==> config.mk <==
export PLATFORM = ihp-sg13g2
export DESIGN_NAME = cpu_clock_switch
export DESIGN_NICKNAME = d
export VERILOG_FILES = /design/src/rtl/cpu_clock_switch.sv
export SDC_FILE = /design/constraint.sdc
export NUM_CORES = 1
export LEC_CHECK = 0
export ABC_AREA = 1
export BUFFER_PORTS_ARGS = -buffer_cell sg13g2_buf_2
export CORE_MARGIN = 20
export CORE_UTILIZATION = 49
export DETAILED_ROUTE_END_ITERATION = 12
export PLACE_DENSITY = 0.78
export SLEW_MARGIN = 20
export SYNTH_ARGS = -nofsm -noshare
export SYNTH_HDL_FRONTEND = slang
export SYNTH_SLANG_ARGS = --single-unit
export TNS_END_PERCENT = 100
==> constraint.sdc <==
create_clock -name pll_inst1_CLKOUT0 -period 1 [get_ports pll_inst1_CLKOUT0]
set_input_delay 0.2 -clock pll_inst1_CLKOUT0 [delete_from_list [all_inputs] [get_ports pll_inst1_CLKOUT0]]
set_output_delay 0.2 -clock pll_inst1_CLKOUT0 [all_outputs]
set_load 0.01 [all_outputs]
==> src/rtl/cpu_clock_switch.sv <==
// Glitch-free CLKCPU generator: divided turbo clock or resynchronised C7M, hot-switched on an idle bus.
// Define CPUCLK_DEBOUNCE_EN to route JP1 through the DEBOUNCE_LIMIT stability counter.
module cpu_clock_switch #(
    parameter int unsigned TURBO_DIV      = 1,
    parameter int unsigned DEBOUNCE_LIMIT = 2000000
) (
    input  logic       pll_inst1_CLKOUT0,
    input  logic       RESET_n,
    input  logic       C7M,
    input  logic       JP1,
    input  logic       AS_CPU_n,
    input  logic       DTACK_CPU_n,
    output logic       CLKCPU,
    output logic       SPEED_TURBO,
    output logic       SWITCH_BUSY,
    output logic [2:0] fsm_state
);

    localparam logic [2:0] ST_INIT  = 3'd0;
    localparam logic [2:0] ST_SLOW  = 3'd1;
    localparam logic [2:0] ST_TURBO = 3'd2;
    localparam logic [2:0] ST_DRAIN = 3'd3;
    localparam logic [2:0] ST_PARK  = 3'd4;

    localparam logic [7:0] HC_TERM = 8'(TURBO_DIV - 1);

    if (TURBO_DIV < 1 || TURBO_DIV > 255 || DEBOUNCE_LIMIT < 1 || DEBOUNCE_LIMIT > 2097151) begin : g_bad_param
        $error("cpu_clock_switch: TURBO_DIV or DEBOUNCE_LIMIT out of range");
    end

    logic c7m_m, c7m_s, c7m_d;
    logic jp1_m, jp1_s;
    logic as_m, as_s;
    logic dtack_m, dtack_s;

    always_ff @(posedge pll_inst1_CLKOUT0 or negedge RESET_n) begin
        if (!RESET_n) begin
            c7m_m   <= 1'b0;
            c7m_s   <= 1'b0;
            c7m_d   <= 1'b0;
            jp1_m   <= 1'b0;
            jp1_s   <= 1'b0;
            as_m    <= 1'b0;
            as_s    <= 1'b0;
            dtack_m <= 1'b0;
            dtack_s <= 1'b0;
        end else begin
            c7m_m   <= C7M;
            c7m_s   <= c7m_m;
            c7m_d   <= c7m_s;
            jp1_m   <= JP1;
            jp1_s   <= jp1_m;
            as_m    <= AS_CPU_n;
            as_s    <= as_m;
            dtack_m <= DTACK_CPU_n;
            dtack_s <= dtack_m;
        end
    end

    logic [2:0] state;
    logic [2:0] state_n;
    logic       clk_n;
    logic       speed_n;
    logic [7:0] hcnt;
    logic [7:0] hcnt_n;
    logic [1:0] init_cnt;
    logic [1:0] init_n;
    logic       sw_state;

    logic       c7m_rise;
    logic       bus_idle;
    logic       turbo_term;
    logic       turbo_clk;
    logic [7:0] turbo_hcnt;
    logic       src_clk;
    logic       src_fall;

    assign c7m_rise   = c7m_s & ~c7m_d;
    assign bus_idle   = as_s & dtack_s;
    assign turbo_term = (hcnt == HC_TERM);
    assign turbo_clk  = turbo_term ? ~CLKCPU : CLKCPU;
    assign turbo_hcnt = turbo_term ? 8'd0 : hcnt + 8'd1;
    assign src_clk    = SPEED_TURBO ? turbo_clk : c7m_s;
    assign src_fall   = CLKCPU & ~src_clk;

    always_comb begin
        state_n = state;
        clk_n   = CLKCPU;
        speed_n = SPEED_TURBO;
        hcnt_n  = hcnt;
        init_n  = init_cnt;
        case (state)
            ST_INIT: begin
                clk_n  = 1'b0;
                hcnt_n = 8'd0;
                // Slow start waits for C7M low so the first CLKCPU high is a full C7M high.
                if (init_cnt != 2'd2) begin
                    init_n = init_cnt + 2'd1;
                end else if (jp1_s) begin
                    speed_n = 1'b1;
                    state_n = ST_TURBO;
                end else if (!c7m_s) begin
                    speed_n = 1'b0;
                    state_n = ST_SLOW;
                end
            end
            ST_SLOW: begin
                clk_n  = c7m_s;
                hcnt_n = 8'd0;
                if (sw_state) state_n = ST_DRAIN;
            end
            ST_TURBO: begin
                clk_n  = turbo_clk;
                hcnt_n = turbo_hcnt;
                if (!sw_state) state_n = ST_DRAIN;
            end
            ST_DRAIN: begin
                clk_n  = src_clk;
                hcnt_n = SPEED_TURBO ? turbo_hcnt : 8'd0;
                if (sw_state == SPEED_TURBO) begin
                    state_n = SPEED_TURBO ? ST_TURBO : ST_SLOW;
                end else if (bus_idle && src_fall) begin
                    state_n = ST_PARK;
                    clk_n   = 1'b0;
                    hcnt_n  = 8'd0;
                end
            end
            ST_PARK: begin
                // hcnt enforces TURBO_DIV low cycles before either source may raise CLKCPU.
                clk_n = 1'b0;
                if (hcnt != HC_TERM) begin
                    hcnt_n = hcnt + 8'd1;
                end else if (SPEED_TURBO) begin
                    if (c7m_rise) begin
                        clk_n   = 1'b1;
                        speed_n = 1'b0;
                        hcnt_n  = 8'd0;
                        state_n = ST_SLOW;
                    end
                end else begin
                    clk_n   = 1'b1;
                    speed_n = 1'b1;
                    hcnt_n  = 8'd0;
                    state_n = ST_TURBO;
                end
            end
            default: begin
                clk_n   = 1'b0;
                state_n = ST_INIT;
            end
        endcase
    end

    always_ff @(posedge pll_inst1_CLKOUT0 or negedge RESET_n) begin
        if (!RESET_n) begin
            state       <= ST_INIT;
            CLKCPU      <= 1'b0;
            SPEED_TURBO <= 1'b0;
            SWITCH_BUSY <= 1'b0;
            hcnt        <= 8'd0;
            init_cnt    <= 2'd0;
        end else begin
            state       <= state_n;
            CLKCPU      <= clk_n;
            SPEED_TURBO <= speed_n;
            SWITCH_BUSY <= (state_n == ST_DRAIN) || (state_n == ST_PARK);
            hcnt        <= hcnt_n;
            init_cnt    <= init_n;
        end
    end

`ifdef CPUCLK_DEBOUNCE_EN
    localparam logic [20:0] DB_TERM = 21'(DEBOUNCE_LIMIT - 1);

    logic [20:0] db_cnt;
    logic        init_load;

    assign init_load = (state == ST_INIT) && (state_n != ST_INIT);

    always_ff @(posedge pll_inst1_CLKOUT0 or negedge RESET_n) begin
        if (!RESET_n) begin
            sw_state <= 1'b0;
            db_cnt   <= 21'd0;
        end else if (init_load) begin
            sw_state <= jp1_s;
            db_cnt   <= 21'd0;
        end else if (state == ST_INIT || jp1_s == sw_state) begin
            db_cnt <= 21'd0;
        end else if (db_cnt == DB_TERM) begin
            sw_state <= jp1_s;
            db_cnt   <= 21'd0;
        end else begin
            db_cnt <= db_cnt + 21'd1;
        end
    end
`else
    always_ff @(posedge pll_inst1_CLKOUT0 or negedge RESET_n) begin
        if (!RESET_n) begin
            sw_state <= 1'b0;
        end else begin
            sw_state <= jp1_s;
        end
    end
`endif

    assign fsm_state = state;

endmodule

Word-level counts from Yosys, hierarchy flattened

Index checks and enable logic that the tools add are counted.

Bits of input ports: 6
Register bits: 26
Output and inout bits: 6

Add/sub/neg operators: 2
Eq/ne operators: 12
Muxes and demuxes: 35
Bitwise logic cells: 6
Reductions and logical operators: 11

Operators with widths:

| cell                | count |
|---|---|
| $mux 8              | 7 |
| $pmux 8 s4          | 1 |
| $mux 3              | 10 |
| $pmux 3 s5          | 1 |
| $mux 1              | 13 |
| $eq 3x2->1 const B  | 3 |
| $add 8x1->8 const B | 1 |
| $logic_not 8->1     | 1 |
| $reduce_bool 8->1   | 1 |
| $eq 3x3->1 const B  | 2 |
| $ne 2x2->1 const B  | 3 |
| $ne 4x4->1 const B  | 1 |
| $pmux 1 s4          | 1 |
| $reduce_and 2->1    | 2 |
| $reduce_and 4->1    | 1 |
| $reduce_bool 4->1   | 1 |
| $and 1x1->1         | 3 |
| $eq 3x1->1 const B  | 1 |
| $logic_not 3->1     | 1 |
| $ne 3x3->1 const B  | 1 |
| $not 1->1           | 3 |
| $add 2x1->2 const B | 1 |
| $mux 2              | 1 |
| $pmux 1 s2          | 1 |
| other kinds (5)     | 5 |

Logic depth before layout (Yosys ltp)

Depth after elaboration: 11
Mapped depth: 13
Depth with buffers taken out: 13

Worst setup path after synthesis

OpenSTA, ideal clock, no wires.

Path kind: register to register
From: reg hcnt[0]
To: reg hcnt[7]
Data arrival time: 0.895 ns
Cell stages (with the launch flop): 11
Required time: 0.869 ns
Setup time: 0.131 ns
Slack: -0.026 ns
Cells stage by stage: dfrbpq_1 > nor2_2 > inv_1 > nor2_2 > nand2_2 > o21ai_1 > nand2_2 > and2_1 > and2_1 > nor2_1 > nor3_2

Word-level cells in the longest chain between the ends: 9

Ends and longest elaborated chain:

| item                                                                | RTL line | RTL |
|---|---|---|
| from (decl)                                                         | 64       | `logic [7:0] hcnt;` |
| from (signal assigned)                                              | 167      | `hcnt <= hcnt_n;` |
| parallel branches: the longest is 9 deep, another holds $add 8x1->8 | --       |  |

Several ways; the timed one is not identified.
A chain may end at the register's enable or synchronous reset.

Worst setup path after layout

From: reg hcnt[1]
To: reg hcnt[0]

Word-level cells in the longest chain between the ends: 9

Ends and longest elaborated chain:

| item              | RTL line | RTL |
|---|---|---|
| $logic_not 8->1   | 80       | `assign turbo_term = (hcnt == HC_TERM);` |
| $mux 1            | 81       | `assign turbo_clk = turbo_term ? ~CLKCPU : CLKCPU;` |
| $mux 1            | 83       | `assign src_clk = SPEED_TURBO ? turbo_clk : c7m_s;` |
| $not 1->1         | 84       | `assign src_fall = CLKCPU & ~src_clk;` |
| $and 1x1->1       | 84       |  |
| $logic_and 1x1->1 | 122      | `end else if (bus_idle && src_fall) begin` |
| $mux 8            | 122      |  |
| $mux 8            | 120      | `if (sw_state == SPEED_TURBO) begin` |
| $pmux 8 s4        | 92       | `case (state)` |

Parallel ways exist; a longest one is shown, timed or not.

==> metrics.csv <==
metric,value,unit
largest_reg_flops,8,
pre_cts_slack,-95.4,ps
cpLargestDelayFamily,simple AND/OR/NAND/NOR gates,
grt_pass1_vias,1225,
wire_per_inst,18.3,µm
tightest_slew,207,ps
syn_area_per_cell,15.5,µm²
drtIter0Drc,124,
top_level_ports,12,
cts_tree,done,
rsz0062_at_grt,true,
htree_levels,2,
clock.fmax,881,MHz
dpl.hpwl,3030,µm
fin_crit_sh,1.14,
path_cells,"nor2_2, inv_2, nor2_2, nand2_2, o21ai_1, nand2_2, buf_2, buf_8, mux2_1",
setup_slack,-135,ps
syn_inst,151,
yosysTopAreaCell,dfrbpq_1,
crit_path_end_kind,register,
grt_pass1_wl,7070,µm
crit_slowest_cell,dfrbpq_2,
status,"complete, but fails checks",
routed_via_density,5.34,
cts.reportedPaths.clkPinSlew,80,ps
yosys.cell_types.count,23,
fp.dieArea,11900,µm²
power.density,935,nW/µm²
max-cap-violations,0,
power_leakage,101,nW
fin_util,0.695,
antenna_found_initial,0,
synth_comb_area_leader,simple AND/OR/NAND/NOR gates,
final_nets,231,
layout_commonest_cell,buf_1,
crit_type,reg2reg,
ant_nets,0,
cts-buffers-inserted,5,
drv_fanout,0,
maxSlewViolCount,0,
grt.overflow.total,0,
dp.cells,205,
synth_seq_cells,26,
core_area,4410,µm²
most-common-layout-cells,"buf_1, buf_2, dfrbpq_1, nand2_2, inv_1",
hold_violations,0,
drive_gt1_frac,0.360,
top_register,hcnt,
yosys-top-cells-area,"dfrbpq_1, nand2_1, nand2_2, inv_1, nor2_1",
min_path_type,in2reg,
diodes,0,
track_usage,0.0522,
slew_headroom,0.918,
synth_mux_area_frac,0.00776,
root_buffer,buf_2,
synth-simple-area-share,0.328,
grt_start_max_net_pins,9,
routed_wl,4120,µm
num_vias,1202,
rows,17,
max_stage_delay,210,ps
fillCellCount,223,
fin_skew,10.3,ps
tap_cells,0,
power,2.86,mW
syn2layout_area_growth,31.1,%
netlist_area,2340,µm²
place.gp.congestion,0.504,
ys_seq_area_frac,0.545,
drc,0,
final.setup.tns,-1020,ps
synth_xor_area_frac,0.00621,
die_width,109,µm
fp.dieH,109,µm
final_cell_count_no_fill,225,
crit_buf_inv,3,
synth_compound_area_frac,0.0605,
yosys_warnings,1,
min_period,1140,ps
ctsHoldBuffers,0,
arrival,1220,ps
synth_nets,157,
violations,setup timing,
cts_sinks,26,
critPathMaxFanout,4,
clock_path_buffers,2,
finalSetupViolCount,12,
port_buffers,11,
cp_data_required_time,1080,ps
clock_latency,210,ps
first_pass_iters,4,
yosys.area.top_type_share,0.545,
start_util,0.530,
cp-start-kind,register,
ir_worst_vdd,6450,µV
metrics by stage:
step	hold slack [ps]	cell area (µm²)
detailed placement	184	2770
CTS	58.4	2980
finish	68.9	3060
floorplan	184	2360
global placement	185	2770
global route	36.3	3060
report_power, final:
| part | switching (mW) | total (mW) | internal, mW |
|---|---|---|---|
| clock | 0.204 | 0.311 | 0.107 |
| sequential | 0.0685 | 1.62 | 1.56 |
| combinational | 0.521 | 0.929 | 0.408 |
synthesized netlist by cell type:
master / count
and3_1: 2
a22oi_1: 1
nand3_1: 7
nor2b_1: 6
nor3_1: 12
nand2b_1: 1
a21oi_1: 9
dfrbpq_1: 26
nor2_1: 15
nand2_1: 20
nor2_2: 5
o21ai_1: 4
and2_1: 3
a21o_1: 1
nand2_2: 11
xnor2_1: 1
mux2_1: 1
nand3b_1: 1
nor4_1: 1
inv_2: 1
nor3_2: 1
inv_1: 21
nand4_1: 1
worst reg2reg max path, stage delays in order, from the launching register on:
cell,delay (ps)
dfrbpq_2,210
nor2_2,90
inv_2,50
nor2_2,60
nand2_2,70
o21ai_1,120
nand2_2,100
buf_2,100
buf_8,80
mux2_1,140
worst paths after layout:
| check | start | endpoint | slack, ps | cells past startpoint |
|---|---|---|---|---|
| min | AS_CPU_n | as_m$_DFF_PN0_ | 70 | 1 |
| min in group asynchronous | RESET_n | hcnt[1]$_DFFE_PN0P_ | 240 | 1 |
| min reg2reg | jp1_m$_DFF_PN0_ | jp1_s$_DFF_PN0_ | 190 | 0 |
| max | hcnt[1]$_DFFE_PN0P_ | hcnt[0]$_DFFE_PN0P_ | -140 | 9 |
| max in group asynchronous | RESET_n | SWITCH_BUSY$_DFF_PN0_ | 560 | 2 |
| max reg2reg | hcnt[1]$_DFFE_PN0P_ | hcnt[0]$_DFFE_PN0P_ | -140 | 9 |
layer usage:
layer	routed length [µm]	share of wire	track usage	vias to the layer above
Metal1	-	-	-	651
Metal2	2210	0.54	0.137	504
Metal3	1590	0.39	0.0750	47
Metal4	322	0.078	0.00560	0
Metal5	0	0	0	-
cell families after synthesis:
family,count (synthesis)
simple gates,86
xor+xnor,1
flops,26
buf+inv,22
mux,1
compound gates,15
timing repair:
item                       CTS  global route
setup buffers               12             5
pin swaps                   11            14
setup endpoints to repair   11            13
resized for setup           18            20
area by class of cell:
| type | count | area, µm² | area share |
|---|---|---|---|
| inverters | 22 | 132 | 0.0432 |
| multi-input cells | 103 | 1050 | 0.344 |
| repair buffers | 67 | 533 | 0.174 |
| clock inverters | 2 | 10.9 | 0.00355 |
| flip-flops and latches | 26 | 1290 | 0.420 |
| clock buffers | 5 | 45.4 | 0.0148 |
Note: power is estimated with default switching activity, not from simulation.
